This design was run with a modified .lib file in place of the original IHP SG13G2 PDK's. Gate delays, capacitances and power were changed (see the excerpt below), so these are not the results of the original IHP SG13G2. The PDK's .lef, .gds and wire RC files are unchanged.

==> src/rtl/if_id_stage.sv <==
// Fetch stage and IF/ID pipeline register: PC, instruction-memory address, IF/ID latch.
// Optional performance counters are enabled by defining IFID_PERF_CNT_EN.
module if_id_stage #(
  parameter logic [63:0] RESET_PC  = 64'h0,
  parameter logic [31:0] NOP_INSTR = 32'h00000013,
  parameter int          CNT_W     = 32
) (
  input  logic             clk,
  input  logic             reset,
  input  logic             hazard_detected,
  input  logic             ex_branch_taken,
  input  logic [63:0]      ex_branch_target,
  output logic [63:0]      imem_addr,
  input  logic [31:0]      imem_rdata,
  output logic [63:0]      if_id_pc,
  output logic [31:0]      if_id_instr,
  output logic             if_id_valid,
  output logic [4:0]       if_id_Rs1,
  output logic [4:0]       if_id_Rs2,
  output logic [CNT_W-1:0] stall_count,
  output logic [CNT_W-1:0] flush_count
);

  logic [63:0] r_pc;
  logic [63:0] r_ifIdPc;
  logic [31:0] r_ifIdInstr;
  logic        r_ifIdValid;

  // Redirect beats stall so a branch squashes even while the hazard unit is asserting.
  always_ff @(posedge clk) begin
    if (reset) begin
      r_pc        <= RESET_PC;
      r_ifIdPc    <= 64'h0;
      r_ifIdInstr <= NOP_INSTR;
      r_ifIdValid <= 1'b0;
    end else if (ex_branch_taken) begin
      r_pc        <= ex_branch_target & ~64'h3;
      r_ifIdPc    <= 64'h0;
      r_ifIdInstr <= NOP_INSTR;
      r_ifIdValid <= 1'b0;
    end else if (!hazard_detected) begin
      r_pc        <= r_pc + 64'd4;
      r_ifIdPc    <= r_pc;
      r_ifIdInstr <= imem_rdata;
      r_ifIdValid <= 1'b1;
    end
  end

  assign imem_addr   = r_pc;
  assign if_id_pc    = r_ifIdPc;
  assign if_id_instr = r_ifIdInstr;
  assign if_id_valid = r_ifIdValid;
  assign if_id_Rs1   = r_ifIdInstr[19:15];
  assign if_id_Rs2   = r_ifIdInstr[24:20];

`ifdef IFID_PERF_CNT_EN
  logic [CNT_W-1:0] r_stallCnt;
  logic [CNT_W-1:0] r_flushCnt;

  // Saturating counters; a stall cycle only counts when no branch overrides it.
  always_ff @(posedge clk) begin
    if (reset) begin
      r_stallCnt <= '0;
      r_flushCnt <= '0;
    end else begin
      if (hazard_detected && !ex_branch_taken && (r_stallCnt != '1))
        r_stallCnt <= r_stallCnt + CNT_W'(1);
      if (ex_branch_taken && (r_flushCnt != '1))
        r_flushCnt <= r_flushCnt + CNT_W'(1);
    end
  end

  assign stall_count = r_stallCnt;
  assign flush_count = r_flushCnt;
`else
  assign stall_count = '0;
  assign flush_count = '0;
`endif

endmodule

==> config.mk <==
export PLATFORM = ihp-sg13g2
export DESIGN_NAME = if_id_stage
export DESIGN_NICKNAME = d
export VERILOG_FILES = /design/src/rtl/if_id_stage.sv
export SDC_FILE = /design/constraint.sdc
export NUM_CORES = 1
export LEC_CHECK = 0
export ABC_AREA = 0
export BUFFER_PORTS_ARGS = -buffer_cell sg13g2_buf_2
export CAP_MARGIN = 20
export CORE_ASPECT_RATIO = 0.75
export CORE_MARGIN = 20
export CORE_UTILIZATION = 56
export DETAILED_ROUTE_END_ITERATION = 10
export LIB_FILES = /design/modified/sg13g2_stdcell_typ_1p20V_25C.lib
export PLACE_DENSITY = 0.88
export SLEW_MARGIN = 20
export SYNTH_ARGS = -nofsm -noshare
export SYNTH_HDL_FRONTEND = slang
export SYNTH_SLANG_ARGS = --single-unit
==> constraint.sdc <==
create_clock -name clk -period 6.45 [get_ports clk]
set_clock_uncertainty 0.05 [all_clocks]
set_input_delay 0 -clock clk [delete_from_list [all_inputs] [get_ports clk]]
set_output_delay 0 -clock clk [all_outputs]
set_load 0.01 [all_outputs]
==> ihp-sg13g2_excerpts/config.mk <==
# Excerpt of ihp-sg13g2/config.mk
# The design's config.mk overrides what is set with ?=.
export DONT_USE_CELLS += \
sg13g2_lgcp_1 \
sg13g2_sighold \
sg13g2_slgcp_1 \
sg13g2_dfrbp_2
export IO_PLACER_V ?= Metal2
export IO_PLACER_H ?= Metal3
export CORE_MARGIN ?= 17.5
export PLACE_DENSITY ?= 0.65
export MIN_ROUTING_LAYER    ?= Metal2
export MAX_ROUTING_LAYER    ?= Metal5
==> ihp-sg13g2_excerpts/tech.lef <==
# Excerpt of ihp-sg13g2/lef/sg13g2_tech.lef
LAYER Metal1
  TYPE ROUTING ;
  DIRECTION HORIZONTAL ;
  PITCH 0.42 ;
  WIDTH 0.16 ;
END Metal1
LAYER Metal2
  TYPE ROUTING ;
  DIRECTION VERTICAL ;
  PITCH 0.48 ;
  WIDTH 0.20 ;
END Metal2
LAYER Metal3
  TYPE ROUTING ;
  DIRECTION HORIZONTAL ;
  PITCH 0.42 ;
  WIDTH 0.20 ;
END Metal3
LAYER Metal4
  TYPE ROUTING ;
  DIRECTION VERTICAL ;
  PITCH 0.48 ;
  WIDTH 0.20 ;
END Metal4
LAYER Metal5
  TYPE ROUTING ;
  DIRECTION HORIZONTAL ;
  PITCH 0.42 ;
  WIDTH 0.20 ;
END Metal5
# Excerpt of ihp-sg13g2/lef/sg13g2_stdcell.lef
SITE CoreSite
  CLASS CORE ;
  SIZE 0.48 BY 3.78 ;
END CoreSite
==> ihp-sg13g2_excerpts/setRC.tcl <==
# Excerpt of ihp-sg13g2/setRC.tcl
# Resistance in kohm and capacitance in pF, per um of wire. Final timing uses extracted values instead.
set_layer_rc -layer Metal2 -resistance 2.53519E-03 -capacitance 1.69121E-04
set_layer_rc -layer Metal3 -resistance 1.54329E-03 -capacitance 1.82832E-04
set_layer_rc -layer Metal4 -resistance 6.31424E-04 -capacitance 1.66454E-04
set_layer_rc -layer Metal5 -resistance 6.84051E-04 -capacitance 8.57431E-05
set_wire_rc -signal -resistance 2.07259E-03 -capacitance 1.73072E-04
set_wire_rc -clock -resistance 2.48603E-03 -capacitance 1.44812E-04
==> ihp-sg13g2_excerpts/modified/cells.lib <==
/* modified .lib: these are not the original PDK's values */
/* Excerpt of the modified library that the flow read. Cells: for some kinds of gate, the type with
   the most instances after synthesis of run 1. Some cells of the worst setup path after synthesis
   of run 1 are included. Some of that path's arcs have their delay table, with only the index
   points near the path's slews and loads. Where several tables fit an arc's edges, the slowest sets
   its delay; tables that set no delay on this path are left out. The other tables are samples, cut
   to their first index points. Everything else is left out. */
/* /design/modified/sg13g2_stdcell_typ_1p20V_25C.lib (modified) */
library (sg13g2_stdcell_typ_1p20V_25C) {
  delay_model : table_lookup;
  capacitive_load_unit (1,pf);
  leakage_power_unit : "1pW";
  time_unit : "1ns";
  voltage_unit : "1V";
  nom_voltage : 1.2;
  power_lut_template (POWER_7x7ds1) {
    variable_1 : input_transition_time;
    variable_2 : total_output_net_capacitance;
  }
  lu_table_template (TIMING_DELAY_7x7ds1) {
    variable_1 : input_net_transition;
    variable_2 : total_output_net_capacitance;
  }
  power_lut_template (passive_POWER_7x1ds1) {
    variable_1 : input_transition_time;
  }
  cell (sg13g2_a21oi_1) {
    area : 9.072;
    cell_leakage_power : 62.9624;
    pin (Y) {
      direction : "output";
      function : "!((A1*A2)+B1)";
      timing () {
        related_pin : "A1";
        timing_sense : negative_unate;
        timing_type : combinational;
        cell_rise (TIMING_DELAY_7x7ds1) {
          index_1 ("0.0186, 0.0966");
          index_2 ("0.001, 0.0234");
          values ( \
            "0.0497248, 0.189425", \
            "0.0770067, 0.223832" \
          );
        }
      }
      internal_power () {
        related_pin : "B1";
        rise_power (POWER_7x7ds1) {
          index_1 ("0.0186, 0.0966, 0.174");
          index_2 ("0.001, 0.0234");
          values ( \
            "0.0019843, 0.00238021", \
            "0.00193171, 0.00216001", \
            "0.00206797, 0.00209228" \
          );
        }
      }
    }
    pin (A1) {
      direction : "input";
      capacitance : 0.00340573;
    }
    pin (A2) {
      direction : "input";
      capacitance : 0.00344592;
    }
    pin (B1) {
      direction : "input";
      capacitance : 0.00325247;
    }
  }
  cell (sg13g2_and4_1) {
    area : 14.5152;
    cell_leakage_power : 118.489;
    pin (X) {
      direction : "output";
      function : "(A*B*C*D)";
      timing () {
        related_pin : "A";
        timing_sense : positive_unate;
        timing_type : combinational;
        cell_rise (TIMING_DELAY_7x7ds1) {
          index_1 ("0.0186, 0.0966");
          index_2 ("0.001, 0.0234, 0.039");
          values ( \
            "0.112645, 0.194683, 0.239796", \
            "0.142421, 0.225139, 0.270171" \
          );
        }
      }
    }
    pin (A) {
      direction : "input";
      capacitance : 0.00272524;
    }
    pin (B) {
      direction : "input";
      capacitance : 0.00287016;
    }
    pin (C) {
      direction : "input";
      capacitance : 0.00286487;
    }
    pin (D) {
      direction : "input";
      capacitance : 0.00287402;
    }
  }
  cell (sg13g2_buf_1) {
    area : 7.2576;
    cell_leakage_power : 75.0156;
    pin (X) {
      direction : "output";
      function : "A";
    }
    pin (A) {
      direction : "input";
      capacitance : 0.00314611;
    }
  }
  cell (sg13g2_buf_8) {
    area : 23.5872;
    pin (X) {
      direction : "output";
      function : "A";
      timing () {
        related_pin : "A";
        timing_sense : positive_unate;
        timing_type : combinational;
        cell_rise (TIMING_DELAY_7x7ds1) {
          index_1 ("0.174, 0.3294");
          index_2 ("0.001, 0.1872");
          values ( \
            "0.160855, 0.264188", \
            "0.209228, 0.31863" \
          );
        }
      }
    }
    pin (A) {
      direction : "input";
      capacitance : 0.0119064;
    }
  }
  cell (sg13g2_dfrbpq_1) {
    area : 48.9888;
    cell_leakage_power : 255.258;
    pin (Q) {
      direction : "output";
      function : "IQ";
      timing () {
        related_pin : "CLK";
        timing_sense : non_unate;
        timing_type : rising_edge;
        cell_rise (TIMING_DELAY_7x7ds1) {
          index_1 ("0.0186, 0.0966, 0.174");
          index_2 ("0.001, 0.0234");
          values ( \
            "0.282925, 0.401016", \
            "0.350928, 0.470061", \
            "0.397389, 0.516302" \
          );
        }
      }
    }
    pin (CLK) {
      direction : "input";
      capacitance : 0.00282507;
      internal_power () {
        rise_power (passive_POWER_7x1ds1) {
          index_1 ("0.0186, 0.0966, 0.174");
          values ( \
            "0.00983165, 0.00948784, 0.00951134" \
          );
        }
      }
    }
    pin (D) {
      direction : "input";
      capacitance : 0.00144801;
    }
    pin (RESET_B) {
      direction : "input";
      capacitance : 0.00518839;
    }
    ff (IQ,IQN) {
      clear : "RESET_B'";
      clocked_on : "CLK";
      next_state : "D";
    }
  }
  cell (sg13g2_inv_1) {
    area : 5.4432;
    cell_leakage_power : 32.7617;
    pin (Y) {
      direction : "output";
      function : "!(A)";
      timing () {
        related_pin : "A";
        timing_sense : negative_unate;
        timing_type : combinational;
        cell_rise (TIMING_DELAY_7x7ds1) {
          index_1 ("0.0186, 0.0966");
          index_2 ("0.001, 0.0234");
          values ( \
            "0.0296132, 0.122252", \
            "0.0573601, 0.183426" \
          );
        }
      }
    }
    pin (A) {
      direction : "input";
      capacitance : 0.00355564;
    }
  }
  cell (sg13g2_mux2_1) {
    area : 18.144;
    cell_leakage_power : 128.096;
    pin (X) {
      direction : "output";
      function : "(!S*A0)+(S*A1)";
      timing () {
        related_pin : "S";
        timing_sense : negative_unate;
        timing_type : combinational;
        when : "(A0 * !A1)";
        cell_fall (TIMING_DELAY_7x7ds1) {
          index_1 ("0.0966, 0.174, 0.3294, 0.6408");
          index_2 ("0.001, 0.0234, 0.039");
          values ( \
            "0.304426, 0.421255, 0.485415", \
            "0.342081, 0.458701, 0.523125", \
            "0.396094, 0.512881, 0.577128", \
            "0.475098, 0.591927, 0.656343" \
          );
        }
      }
    }
    pin (A0) {
      direction : "input";
      capacitance : 0.00394838;
    }
    pin (A1) {
      direction : "input";
      capacitance : 0.00409615;
    }
    pin (S) {
      direction : "input";
      capacitance : 0.00717144;
    }
  }
  cell (sg13g2_nand2_1) {
    area : 7.2576;
    cell_leakage_power : 69.0588;
    pin (Y) {
      direction : "output";
      function : "!(A*B)";
      internal_power () {
        related_pin : "B";
        rise_power (POWER_7x7ds1) {
          index_1 ("0.0186, 0.0966");
          index_2 ("0.001, 0.0234, 0.039");
          values ( \
            "0.00151534, 0.00162995, 0.00161078", \
            "0.00139683, 0.0015242, 0.00152824" \
          );
        }
      }
    }
    pin (A) {
      direction : "input";
      capacitance : 0.00421346;
    }
    pin (B) {
      direction : "input";
      capacitance : 0.00434806;
    }
  }
  cell (sg13g2_nand4_1) {
    area : 10.8864;
    pin (Y) {
      direction : "output";
      function : "!(A*B*C*D)";
      timing () {
        related_pin : "C";
        timing_sense : negative_unate;
        timing_type : combinational;
        cell_fall (TIMING_DELAY_7x7ds1) {
          index_1 ("0.0186, 0.0966, 0.174");
          index_2 ("0.001, 0.0234, 0.039");
          values ( \
            "0.0871087, 0.282825, 0.417583", \
            "0.115324, 0.315812, 0.451029", \
            "0.135039, 0.344487, 0.480467" \
          );
        }
      }
    }
    pin (A) {
      direction : "input";
      capacitance : 0.0041917;
    }
    pin (B) {
      direction : "input";
      capacitance : 0.0043951;
    }
    pin (C) {
      direction : "input";
      capacitance : 0.00442244;
    }
    pin (D) {
      direction : "input";
      capacitance : 0.00437904;
    }
  }
  cell (sg13g2_nor2_1) {
    area : 7.2576;
    cell_leakage_power : 49.7541;
    pin (Y) {
      direction : "output";
      function : "!(A+B)";
    }
    pin (A) {
      direction : "input";
      capacitance : 0.00307109;
    }
    pin (B) {
      direction : "input";
      capacitance : 0.00294825;
    }
  }
  cell (sg13g2_nor3_1) {
    area : 9.072;
    pin (Y) {
      direction : "output";
      function : "!(A+B+C)";
      timing () {
        related_pin : "B";
        timing_sense : negative_unate;
        timing_type : combinational;
        cell_rise (TIMING_DELAY_7x7ds1) {
          index_1 ("0.0186, 0.0966, 0.174");
          index_2 ("0.001, 0.0234");
          values ( \
            "0.0784617, 0.297181", \
            "0.106131, 0.328783", \
            "0.123665, 0.357646" \
          );
        }
      }
    }
    pin (A) {
      direction : "input";
      capacitance : 0.00304109;
    }
    pin (B) {
      direction : "input";
      capacitance : 0.00305248;
    }
    pin (C) {
      direction : "input";
      capacitance : 0.00292775;
    }
  }
  cell (sg13g2_o21ai_1) {
    area : 9.072;
    cell_leakage_power : 74.7176;
    pin (Y) {
      direction : "output";
      function : "!((A1+A2)*B1)";
      timing () {
        related_pin : "A1";
        timing_sense : negative_unate;
        timing_type : combinational;
        cell_rise (TIMING_DELAY_7x7ds1) {
          index_1 ("0.0186, 0.0966, 0.174");
          index_2 ("0.001, 0.0234");
          values ( \
            "0.101599, 0.339913", \
            "0.144929, 0.389169", \
            "0.173104, 0.431323" \
          );
        }
      }
    }
    pin (A1) {
      direction : "input";
      capacitance : 0.00492246;
    }
    pin (A2) {
      direction : "input";
      capacitance : 0.00487728;
    }
    pin (B1) {
      direction : "input";
      capacitance : 0.00468606;
    }
  }
  cell (sg13g2_or2_1) {
    area : 9.072;
    cell_leakage_power : 82.7244;
    pin (X) {
      direction : "output";
      function : "(A+B)";
    }
    pin (A) {
      direction : "input";
      capacitance : 0.00286375;
    }
    pin (B) {
      direction : "input";
      capacitance : 0.00266466;
    }
  }
  cell (sg13g2_or4_1) {
    area : 14.5152;
    pin (X) {
      direction : "output";
      function : "(A+B+C+D)";
      timing () {
        related_pin : "B";
        timing_sense : positive_unate;
        timing_type : combinational;
        cell_fall (TIMING_DELAY_7x7ds1) {
          index_1 ("0.174, 0.3294, 0.6408");
          index_2 ("0.001, 0.0234");
          values ( \
            "0.314167, 0.435193", \
            "0.356574, 0.481664", \
            "0.417101, 0.55024" \
          );
        }
      }
    }
    pin (A) {
      direction : "input";
      capacitance : 0.00300191;
    }
    pin (B) {
      direction : "input";
      capacitance : 0.00289669;
    }
    pin (C) {
      direction : "input";
      capacitance : 0.00285869;
    }
    pin (D) {
      direction : "input";
      capacitance : 0.00276346;
    }
  }
  cell (sg13g2_tiehi) {
    area : 7.2576;
    cell_leakage_power : 27.8717;
    pin (L_HI) {
      direction : "output";
      function : "1";
    }
  }
  cell (sg13g2_xnor2_1) {
    area : 14.5152;
    cell_leakage_power : 138.285;
    pin (Y) {
      direction : "output";
      function : "!(A^B)";
      timing () {
        related_pin : "A";
        timing_sense : non_unate;
        timing_type : combinational;
        cell_rise (TIMING_DELAY_7x7ds1) {
          index_1 ("0.0186, 0.0966, 0.174");
          index_2 ("0.001, 0.0234, 0.039");
          values ( \
            "0.0576599, 0.1976, 0.292928", \
            "0.0868541, 0.231698, 0.327412", \
            "0.10499, 0.261149, 0.35769" \
          );
        }
      }
    }
    pin (A) {
      direction : "input";
      capacitance : 0.00674615;
    }
    pin (B) {
      direction : "input";
      capacitance : 0.00610597;
    }
  }
}
(results with the modified .lib)
=== The excerpt's cells in the synthesized netlist of run 1 ===
{| class="wikitable"
|+ Instances and area
! library cell !! count !! total area (sq um)
|-
| nand2_1 || 234 || 1698.3
|-
| dfrbpq_1 || 157 || 7691.2
|-
| buf_1 || 153 || 1110.4
|-
| a21oi_1 || 133 || 1206.6
|-
| nor2_1 || 53 || 384.7
|-
| nor3_1 || 37 || 335.7
|-
| nand4_1 || 34 || 370.1
|-
| and4_1 || 21 || 304.8
|-
| mux2_1 || 19 || 344.7
|-
| o21ai_1 || 19 || 172.4
|-
| xnor2_1 || 16 || 232.2
|-
| or2_1 || 12 || 108.9
|-
| inv_1 || 11 || 59.9
|-
| or4_1 || 8 || 116.1
|-
| buf_8 || 3 || 70.8
|-
| tiehi || 1 || 7.3
|-
| types not in the excerpt (16) || 138 || 1436.9
|-
| total || 1049 || 15650.9
|}

=== Slew, load and delay along the worst setup path after synthesis of run 1 ===
OpenSTA, ideal clock, no wires.

* Path type: register -> register
* Clock arrival at the launching flip-flop: 0.0000 ns

{| class="wikitable"
|+ Arcs
! library cell !! timing arc !! transitions !! slew at the input (ns) !! fanout !! load (pF) !! cell delay (ns) !! output arrival (ns)
|-
| dfrbpq_1 || CLK to Q || rise to rise || 0.0000 || 2 || 0.0221 || 0.3777 || 0.3777
|-
| buf_8 || A to X || rise to rise || 0.1777 || 7 || 0.0324 || 0.1795 || 0.5572
|-
| nand4_1 || C to Y || rise to fall || 0.0499 || 4 || 0.0118 || 0.1936 || 0.7508
|-
| or4_1 || B to X || fall to fall || 0.1994 || 1 || 0.0036 || 0.3351 || 1.0858
|-
| buf_2 || A to X || fall to fall || 0.0626 || 3 || 0.0115 || 0.1302 || 1.2161
|-
| buf_2 || A to X || fall to fall || 0.0439 || 10 || 0.0362 || 0.1637 || 1.3798
|-
| nor4_1 || B to Y || fall to rise || 0.0911 || 1 || 0.0072 || 0.2298 || 1.6096
|-
| mux2_1 || S to X || rise to fall || 0.2312 || 1 || 0.0031 || 0.3727 || 1.9823
|-
| nor3_1 || B to Y || fall to rise || 0.0640 || 1 || 0.0014 || 0.0989 || 2.0811
|}

* Arrival time: 2.0811 ns
* Required time: 6.1592 ns
* Path slack: 4.0781 ns

(results with the modified .lib)
==> reports/summary.txt, run 1 <==
Outcome: finished with violations
Failing checks: fanout limit
Clock power share: 0.399
Via count: 9552
R2R depth: 9
Layout cell share with drive strength beyond 1: 0.195
XOR/XNOR share of the synthesized area: 0.0195
Mux cell area share after synthesis: 0.0220
Compound-Gate Fraction of Synth Area: 0.0903
Die width: 233 µm
Initial antenna violation count: 0
HP Class: in2reg
Sequential fraction of the synthesis area: 0.491
Final Cycle Share: 0.572
Total power: 0.00245 W
Worst-path clk slew: 0.04 ns
Well tap count: 0
Switch Pwr: 0.000582 W
First-pass GRT wire length: 71700 µm
Post-synthesis simple-gate area fraction: 0.288
DRT iter0 DRCs: 754
Setup repair bufs after CTS: 0
TritonRoute pass-1 iters: 5
Synth top area cells: dfrbpq_1 (49%), nand2_1 (11%), a21oi_1 (7.7%), buf_1 (7.1%), nor4_1 (2.5%)
Worst-Margin Slew: 0.670 ns
Clock sink count: 157
Metal3 WL: 19800 µm
Slew HR: 0.733
Peak Freq: 0.271 GHz
Synth cell types: 32
Clock H-tree levels: 5
Setup tns final: 0 ns
Remaining antenna violation count after routing: 0
Worst hold start: ex_branch_taken
Final Hold Fails: 0
Largest family of logic cells by synthesized area: simple AND/OR/NAND/NOR gates
Leakage: 275 nW
Worst r2r src: imem_addr[4]$_SDFFE_PP0P_
CP max FO: 8
Initial Utilization: 0.581
Metal4 wire length: 3470 µm
Wire length per cell: 30.5 µm
Final WL: 49300 µm
RSZ-0062 raised after global routing: false
Final #Nets: 1718
Area Growth Syn to Fin: 42.5%
Most frequent cells after synthesis: nand2_1 (234), dfrbpq_1 (157), buf_1 (153)
Final hold slack: 0.0221 ns
Core area: 26900 µm²
Gate power share: 0.091
Req. time, crit path: 6.82 ns
Worst-skew pair later-pin latency: 0.64 ns
Number of I/O port buffers: 264
Final Critical Period: 3.69 ns
CTS resizes: 0
Wire length on Metal2: 26000 µm
Reg2reg setup slack: 2.76 ns
GRT Total Usage: 0.147
CTS root buf: buf_8
DP Wirelength: 33300 µm
CP arrival: 4.06 ns
Count leader, synth: nand2_1
Setup crit start kind: flip-flop
Int Power: 0.00186 W
Max clock buf depth: 3
Register bit total from synthesis: 157
Design Area, Final: 22300 µm²
I/O Pins: 335
Row count: 37
Net Sw Frac: 0.238
Die Y: 185 µm
Post-CTS Hold Fix Bufs: 108
Vias in the first global route: 9431
Ys flop type: dfrbpq_1
CP Capture Type: flip-flop
Syn_area_per_cell: 14.9 µm²
WS Path Type: reg2reg
Yosys top cell area share: 0.491
Area leader, netlist: dfrbpq_1
Total CTS buffers: 49
Post-DP Area: 19000 µm²
Post-Syn Area: 15700 µm²
# Max-Cap Violations: 0
Max VDD drop: 0.00165 V
Gate Count Post-Synth: 1049
Pwr/cell area: 110 nW/µm²
# setup viols final: 0
Max-fanout violation count: 1
Pin count of the biggest net entering global routing: 17
Max Slew Vio Count: 0
Fill cells: 955
Reg-to-reg endpoint: imem_addr[36]$_SDFFE_PP0P_
Hold Path End: imem_addr[54]$_SDFFE_PP0P_
N_diodes: 0
DR vias/cell: 5.90
DRC: 0
Global route total overflow: 0
Part of the power in registers: 0.510
Worst Hold Depth: 5
Final Wtd Congestion: 0.596
DIE AREA: 43100 µm²
Yosys Warn Count: 1
Post-layout util: 0.829
CTS tree: built
cells in the final DEF (no fill, tap or decap):
cell	n
xor2_1	5
buf_16	16
buf_1	95
xnor2_1	16
buf_2	264
a22oi_1	2
nor2_1	53
and3_1	10
nor3_1	37
or3_1	1
nor4_2	2
nor2_2	1
dfrbpq_1	157
and4_1	21
buf_8	33
nand2b_1	2
nand2_1	234
inv_1	11
nand4_1	34
or4_1	8
and2_1	11
a21oi_1	133
nand3b_1	1
dlygate4sd3_1	108
mux2_1	19
nand3_1	33
tiehi	157
a21o_1	1
nor2b_1	19
o21ai_1	19
tielo	68
or2_1	12
nor4_1	36
worst max path at each step:
stage                                         start                          to  slack, ns  depth (start not counted)
final                     imem_addr[4]$_SDFFE_PP0P_  imem_addr[36]$_SDFFE_PP0P_       2.76                          9
after global routing      imem_addr[4]$_SDFFE_PP0P_  imem_addr[36]$_SDFFE_PP0P_       2.74                          9
after CTS                 imem_addr[4]$_SDFFE_PP0P_  imem_addr[36]$_SDFFE_PP0P_       2.86                          9
after detailed placement  imem_addr[4]$_SDFFE_PP0P_  imem_addr[39]$_SDFFE_PP0P_       3.33                          8
after global placement    imem_addr[4]$_SDFFE_PP0P_  imem_addr[42]$_SDFFE_PP0P_       3.38                          8
after floorplan           imem_addr[4]$_SDFFE_PP0P_  imem_addr[41]$_SDFFE_PP0P_       4.08                          8
sequential cells by signal (all words and copies together) (netlist names):
| register | cells |
|---|---|
| if_id_instr | 32 |
| if_id_valid | 1 |
| imem_addr | 62 |
| if_id_pc | 62 |
power by group through the flow:
| stage | Combinational, W | Sequential (W) | Clock (W) |
|---|---|---|---|
| 6_report | 0.000223 | 0.00125 | 0.000976 |
| 4_1_cts | 0.000207 | 0.00125 | 0.000963 |
| 2_1_floorplan | 0.000105 | 0.00125 | 0 |
| 3_3_place_gp | 0.000168 | 0.00126 | 0 |
| 5_1_grt | 0.000242 | 0.00125 | 0.00103 |
| 3_5_place_dp | 0.000172 | 0.00126 | 0 |
worst max-delay path, cell delays in order (launching register included):
cell and delay [ns]:
dfrbpq_1 0.55, nand4_1 0.36, or4_1 0.52, buf_1 0.27, buf_1 0.19, buf_1 0.23
nor4_1 0.27, mux2_1 0.38, nor3_1 0.14, dlygate4sd3_1 0.55
per-stage QoR:
stage / setup slack, ns / cells
after CTS: 2.86 / 1619
final: 2.76 / 1619
after detailed placement: 3.33 / 1459
after floorplan: 4.08 / 1272
after global routing: 2.74 / 1619
after global placement: 3.38 / 1459
cells by family after synthesis:
group	after synthesis
and+or+nand+nor	515
buffers and inverters	180
DFF	157
AOI/OAI and AO/OA	155
xor gates and xnor gates	21
muxes	19
other	2
cell type report:
class,count,area (µm²),area share
Clock buffer,52,1530,0.0684
Inverter,11,59.9,0.00268
Multi-Input combinational cell,710,6570,0.295
Sequential cell,157,7690,0.345
Tie cell,225,1630,0.0732
Timing Repair Buffer,464,4830,0.216
routing by layer:
layer	vias to the layer above	GRT usage	part of all wire
Metal5	-	0	0.00089
Metal4	6	0.0141	0.070
Metal3	473	0.207	0.40
Metal2	4540	0.390	0.53
Metal1	4533	-	-
(Power assumes the default switching activity.)
==> run 2: changes to the inputs <==
--- a/config.mk
+++ b/config.mk
@@ -5,15 +5,15 @@
 export SDC_FILE = /design/constraint.sdc
 export NUM_CORES = 1
 export LEC_CHECK = 0
-export ABC_AREA = 0
+export ABC_AREA = 1
 export BUFFER_PORTS_ARGS = -buffer_cell sg13g2_buf_2
 export CAP_MARGIN = 20
 export CORE_ASPECT_RATIO = 0.75
 export CORE_MARGIN = 20
-export CORE_UTILIZATION = 56
+export CORE_UTILIZATION = 46
 export DETAILED_ROUTE_END_ITERATION = 10
 export LIB_FILES = /design/modified/sg13g2_stdcell_typ_1p20V_25C.lib
-export PLACE_DENSITY = 0.88
+export PLACE_DENSITY = 0.78
 export SLEW_MARGIN = 20
 export SYNTH_ARGS = -nofsm -noshare
 export SYNTH_HDL_FRONTEND = slang
==> constraint.sdc (replaced) <==
create_clock -name clk -period 3 [get_ports clk]
set_clock_uncertainty 0.05 [all_clocks]
set_input_delay 0 -clock clk [delete_from_list [all_inputs] [get_ports clk]]
set_output_delay 0 -clock clk [all_outputs]
set_load 0.01 [all_outputs]
(results with the modified .lib)
==> reports/summary.txt, run 2 <==
Failing checks: fanout limit, setup timing
Number of I/O port buffers: 264
Syn_area_per_cell: 15.1 µm²
Remaining antenna violation count after routing: 0
Die Y: 196 µm
Slew HR: 0.829
Yosys Warn Count: 1
Outcome: finished with violations
Final Cycle Share: 1.15
Design Area, Final: 22600 µm²
Max VDD drop: 0.00745 V
Final Wtd Congestion: 0.615
Sequential fraction of the synthesis area: 0.515
Area leader, netlist: dfrbpq_1
CTS root buf: buf_8
CP Capture Type: flip-flop
DIE AREA: 48700 µm²
Clock H-tree levels: 5
Count leader, synth: dfrbpq_1
Ys flop type: dfrbpq_1
Die width: 248 µm
Well tap count: 0
# setup viols final: 30
Crit-path cells: nand2_2, nor3_2, buf_1, nand4_1, nor3_2, nand3_1, nor3_2, buf_1, nand2_2, nor2_2, nand2b_2, nand2b_2, nor2_2, nand3_1, nor2_2, nand2_2, nor4_2, nand2b_1, xor2_1, nand2b_1, a21oi_1
Initial Utilization: 0.476
Final #Nets: 1776
Synth top area cells: dfrbpq_1 (51%), a21oi_1 (7.3%), buf_1 (6.4%), o21ai_1 (5.9%), nor2_1 (5.9%)
RSZ-0062 raised after global routing: true
# Max-Cap Violations: 0
Vias in the first global route: 8959
Commonest non-fill, non-tap cell in the layout: buf_2
Final Critical Period: 3.45 ns
CP max FO: 3
DP Wirelength: 33900 µm
Max Slew Vio Count: 0
Final WL: 45700 µm
CTS tree: built
Req. time, crit path: 3.31 ns
Area Growth Syn to Fin: 51.5%
Worst-Margin Slew: 0.428 ns
Max-fanout violation count: 1
Global route total overflow: 0
GRT Total Usage: 0.121
Synth cell types: 32
Clock sink count: 157
DP Worst Slack: -0.189 ns
DRT iter0 DRCs: 572
Fill cells: 1455
First-pass GRT wire length: 67200 µm
Worst-path clk slew: 0.04 ns
CP arrival: 3.76 ns
Dpl cells: 1470
Post-route insts no fill: 1679
Crit path largest cell delay: 0.36 ns
Layout cell share with drive strength beyond 1: 0.228
Pin count of the biggest net entering global routing: 17
WS Path Type: reg2reg
HP Class: in2reg
Register Area: 7700 µm²
DRC: 0
Gate Count Post-Synth: 993
N_diodes: 0
Multi-input logic area: 5650 µm²
Final Hold Fails: 0
Slowest stage cell, crit path: dfrbpq_2
Setup crit start kind: flip-flop
Row count: 40
Worst-skew pair later-pin latency: 0.62 ns
Total CTS buffers: 49
Core area: 31400 µm²
TritonRoute pass-1 iters: 5
Via count: 8890
Pwr/cell area: 232 nW/µm²
I/O Pins: 335
Most frequent cells after synthesis: dfrbpq_1 (157), buf_1 (132), inv_1 (121), nor2_1 (121), a21oi_1 (120)
Max clock buf depth: 3
Wire length per cell: 27.2 µm
Leakage: 385 nW
Post-DP Area: 18900 µm²
Fin worst setup slack: -0.448 ns
Register bit total from synthesis: 157
DR vias/cell: 5.29
Commonest cells after routing, fill and taps aside: buf_2 (277), buf_1 (165), tiehi (157), dfrbpq_1 (153), inv_1 (121)
Yosys top cell area share: 0.515
Post-Syn Area: 14900 µm²
Initial antenna violation count: 0
Peak Freq: 0.290 GHz
-- run 2: cell count changes in the layout (fill, tap and decap cells not counted), sizes merged, moves of 21 or more --
cell and change:
nand2 -181, inv +112, buf +84, o21ai +79, nor2 +71, a221oi +38, nor4 -34, nand4 -32
and4 -21
-- run 2: worst paths after layout --
kind / start / to / slack [ns] / depth (start not counted)
worst min register to register: if_id_instr[31]$_SDFFE_PP0N_ / if_id_instr[31]$_SDFFE_PP0N_ / 0.46 / 2
worst max-delay path: imem_addr[2]$_SDFFE_PP0P_ / imem_addr[60]$_SDFFE_PP0P_ / -0.45 / 21
worst max register to register: imem_addr[2]$_SDFFE_PP0P_ / imem_addr[60]$_SDFFE_PP0P_ / -0.45 / 21
worst min-delay path: reset / imem_addr[22]$_SDFFE_PP0P_ / 0.14 / 3
-- run 2: critical path: cells and delay by family, from the launching register on --
family,cells,cell delay (ns)
buffers and inverters,2,0.32
AND/OR/NAND/NOR,17,2.24
AO/OA/AOI/OAI,1,0.11
XOR/XNOR,1,0.12
flip-flops,1,0.36
-- run 2: area by class of cell --
| type | count | share of cell area |
|---|---|---|
| clock buffers | 54 | 0.0680 |
| multi-input cells | 575 | 0.250 |
| flip-flops and latches | 157 | 0.340 |
| inverters | 123 | 0.0297 |
| tie cells | 225 | 0.0721 |
| repair buffers | 545 | 0.241 |
-- run 2: per-stage QoR --
step                      total power [W]  utilization  setup TNS [ns]  hold slack, ns
after floorplan                   0.00293            -           -2.14           0.109
after global placement            0.00310        0.601          -0.314           0.202
after detailed placement          0.00311        0.601           -2.17           0.209
after CTS                         0.00524        0.727           -5.73          0.0877
after global routing              0.00541        0.720          -16.96          0.0985
final                             0.00525        0.720           -7.85           0.139
-- run 2: logic make-up (layout without fill, tap and decap cells) --
family | after synthesis | count (layout) | synth area share
AOI/OAI and AO/OA | 278 | 278 | 0.186
other | 2 | 225 | 0.000971
and+or+nand+nor | 260 | 260 | 0.149
DFF | 157 | 157 | 0.515
buffers and inverters | 259 | 722 | 0.114
xor gates and xnor gates | 37 | 37 | 0.0359
-- run 2: where the power goes --
part           switching [W]  internal (W)
clock network       0.000834       0.00123
logic               0.000320      0.000189
registers          0.0000594       0.00261
total                0.00121       0.00403
-- run 2: metal layers --
metal | global-route usage | wire length [µm] | up-vias
Metal1 | - | - | 4492
Metal2 | 0.325 | 25500 | 4103
Metal3 | 0.174 | 18300 | 291
Metal4 | 0.00286 | 1900 | 4
Metal5 | 0 | 16 | -
-- run 2: timing repair --
item	in CTS	in global routing
hold buffers	109	0
endpoints found under the hold margin	98	0
gates resized for setup	11	19
setup endpoints to repair	24	44
pin swaps	15	31
setup buffers	83	16
==> run 3: changes to the inputs <==
--- a/config.mk
+++ b/config.mk
@@ -9,11 +9,12 @@
 export BUFFER_PORTS_ARGS = -buffer_cell sg13g2_buf_2
 export CAP_MARGIN = 20
 export CORE_ASPECT_RATIO = 0.75
-export CORE_MARGIN = 20
+export CORE_MARGIN = 18
 export CORE_UTILIZATION = 46
 export DETAILED_ROUTE_END_ITERATION = 10
 export LIB_FILES = /design/modified/sg13g2_stdcell_typ_1p20V_25C.lib
 export PLACE_DENSITY = 0.78
+export SKIP_CTS_REPAIR_TIMING = 1
 export SLEW_MARGIN = 20
 export SYNTH_ARGS = -nofsm -noshare
 export SYNTH_HDL_FRONTEND = slang
(results with the modified .lib)
==> reports/summary.txt, run 3 (same netlist as run 2, synthesis figures left out) <==
Initial antenna violation count: 0
Max VDD drop: 0.00810 V
Setup crit start kind: flip-flop
Crit-path leading delay family: buffers and inverters
CP arrival: 3.89 ns
Die Y: 192 µm
CP max FO: 3
Total power: 0.00525 W
WS Path Type: reg2reg
GRT Total Usage: 0.107
Final Wtd Congestion: 0.533
CTS tree: built
Reg2reg setup slack: -0.56 ns
Commonest cells after routing, fill and taps aside: buf_2 (273), buf_1 (168), tiehi (157), dfrbpq_1 (153), inv_1 (121)
Vias in the first global route: 8123
Setup tns final: -4.83 ns
DIE AREA: 46900 µm²
Core area: 32200 µm²
I/O Pins: 335
Well tap count: 0
Layout cell share with drive strength beyond 1: 0.222
Die width: 244 µm
DRT iter0 DRCs: 585
Clock sink count: 157
Global route total overflow: 0
Final Hold Fails: 0
Clock H-tree levels: 5
CTS root buf: buf_8
Clock power share: 0.393
Fill cells: 1489
Net Sw Frac: 0.230
Area Growth Syn to Fin: 51.3%
Post-layout util: 0.702
Crit path largest cell delay: 0.36 ns
Final WL: 43100 µm
Final Cycle Share: 1.19
Req. time, crit path: 3.33 ns
Gate power share: 0.098
Final #Nets: 1777
# setup viols final: 24
Outcome: finished with violations
Peak Freq: 0.281 GHz
N_diodes: 0
Worst path most repeated cell: buf_1
Row count: 41
Multi-input logic area: 5610 µm²
HP Class: in2reg
TritonRoute pass-1 iters: 5
DRC: 0
Final Critical Period: 3.56 ns
Initial Utilization: 0.464
Final hold slack: 0.148 ns
Number of I/O port buffers: 264
Pwr/cell area: 232 nW/µm²
# Max-Cap Violations: 0
Remaining antenna violation count after routing: 0
First-pass GRT wire length: 58000 µm
Worst-skew pair later-pin latency: 0.61 ns
Wire length per cell: 25.7 µm
Worst-path clk slew: 0.04 ns
Fin worst setup slack: -0.555 ns
Part of the power in registers: 0.509
Via count: 8807
Crit path buffers/inverters: 24
DP Worst Slack: -0.230 ns
Worst-Margin Slew: 0.451 ns
RSZ-0062 raised after global routing: true
Max Slew Vio Count: 0
DP Wirelength: 32400 µm
Switch Pwr: 0.00121 W
Leakage: 413 nW
Pin count of the biggest net entering global routing: 17
Max clock buf depth: 3
Commonest non-fill, non-tap cell in the layout: buf_2
Max-fanout violation count: 1
Failing checks: fanout limit, setup timing
Int Power: 0.00404 W
Register Area: 7700 µm²
Slowest stage cell, crit path: dfrbpq_2
Slew HR: 0.820
DR vias/cell: 5.24
Total CTS buffers: 49
CP Capture Type: flip-flop
==> run 3: cell count changes in the layout (fill, tap and decap cells not counted), sizes merged <==
cell	before	now
dlygate4sd3	107	108
==> run 3: worst reg2reg max path, delay by kind of cell (launching register included) <==
family / cells / stage delay, ns
flip-flops: 1 / 0.36
AND/OR/NAND/NOR: 3 / 0.25
buffers and inverters: 24 / 2.60
AO/OA/AOI/OAI: 1 / 0.08
==> run 3: layer usage <==
| layer | wire [µm] | track usage |
|---|---|---|
| Metal2 | 24100 | 0.270 |
| Metal3 | 17300 | 0.168 |
| Metal4 | 1640 | 0.00224 |
| Metal5 | 27 | 0 |
==> run 3: final cells by class <==
type / count / share of cell area
Timing Repair Buffer: 546 / 0.241
Sequential cell: 157 / 0.340
Tie cell: 225 / 0.0722
Multi-Input combinational cell: 575 / 0.248
Clock buffer: 54 / 0.0681
Inverter: 123 / 0.0298
==> run 3: final timing paths <==
kind                                     start                           end  cells after the start
setup / recovery     imem_addr[2]$_SDFFE_PP0P_     imem_addr[4]$_SDFFE_PP0P_                     28
hold / removal                   imem_rdata[1]   if_id_instr[1]$_SDFFE_PP1N_                      4
setup reg to reg     imem_addr[2]$_SDFFE_PP0P_     imem_addr[4]$_SDFFE_PP0P_                     28
hold reg to reg   if_id_instr[26]$_SDFFE_PP0N_  if_id_instr[26]$_SDFFE_PP0N_                      2
==> run 3: per-stage QoR <==
stage,std cells,area [µm²]
2_1_floorplan,1216,16600
3_3_place_gp,1484,19000
3_5_place_dp,1484,19000
4_1_cts,1538,20600
5_1_grt,1680,22600
6_report,1680,22600
==> run 3: power by group through the flow <==
stage          logic, W  registers (W)  clock network (W)
6_report       0.000515        0.00267            0.00206
4_1_cts        0.000419        0.00267            0.00207
3_3_place_gp   0.000409        0.00269                  0
5_1_grt        0.000567        0.00267            0.00217
2_1_floorplan  0.000231        0.00270                  0
3_5_place_dp   0.000416        0.00269                  0
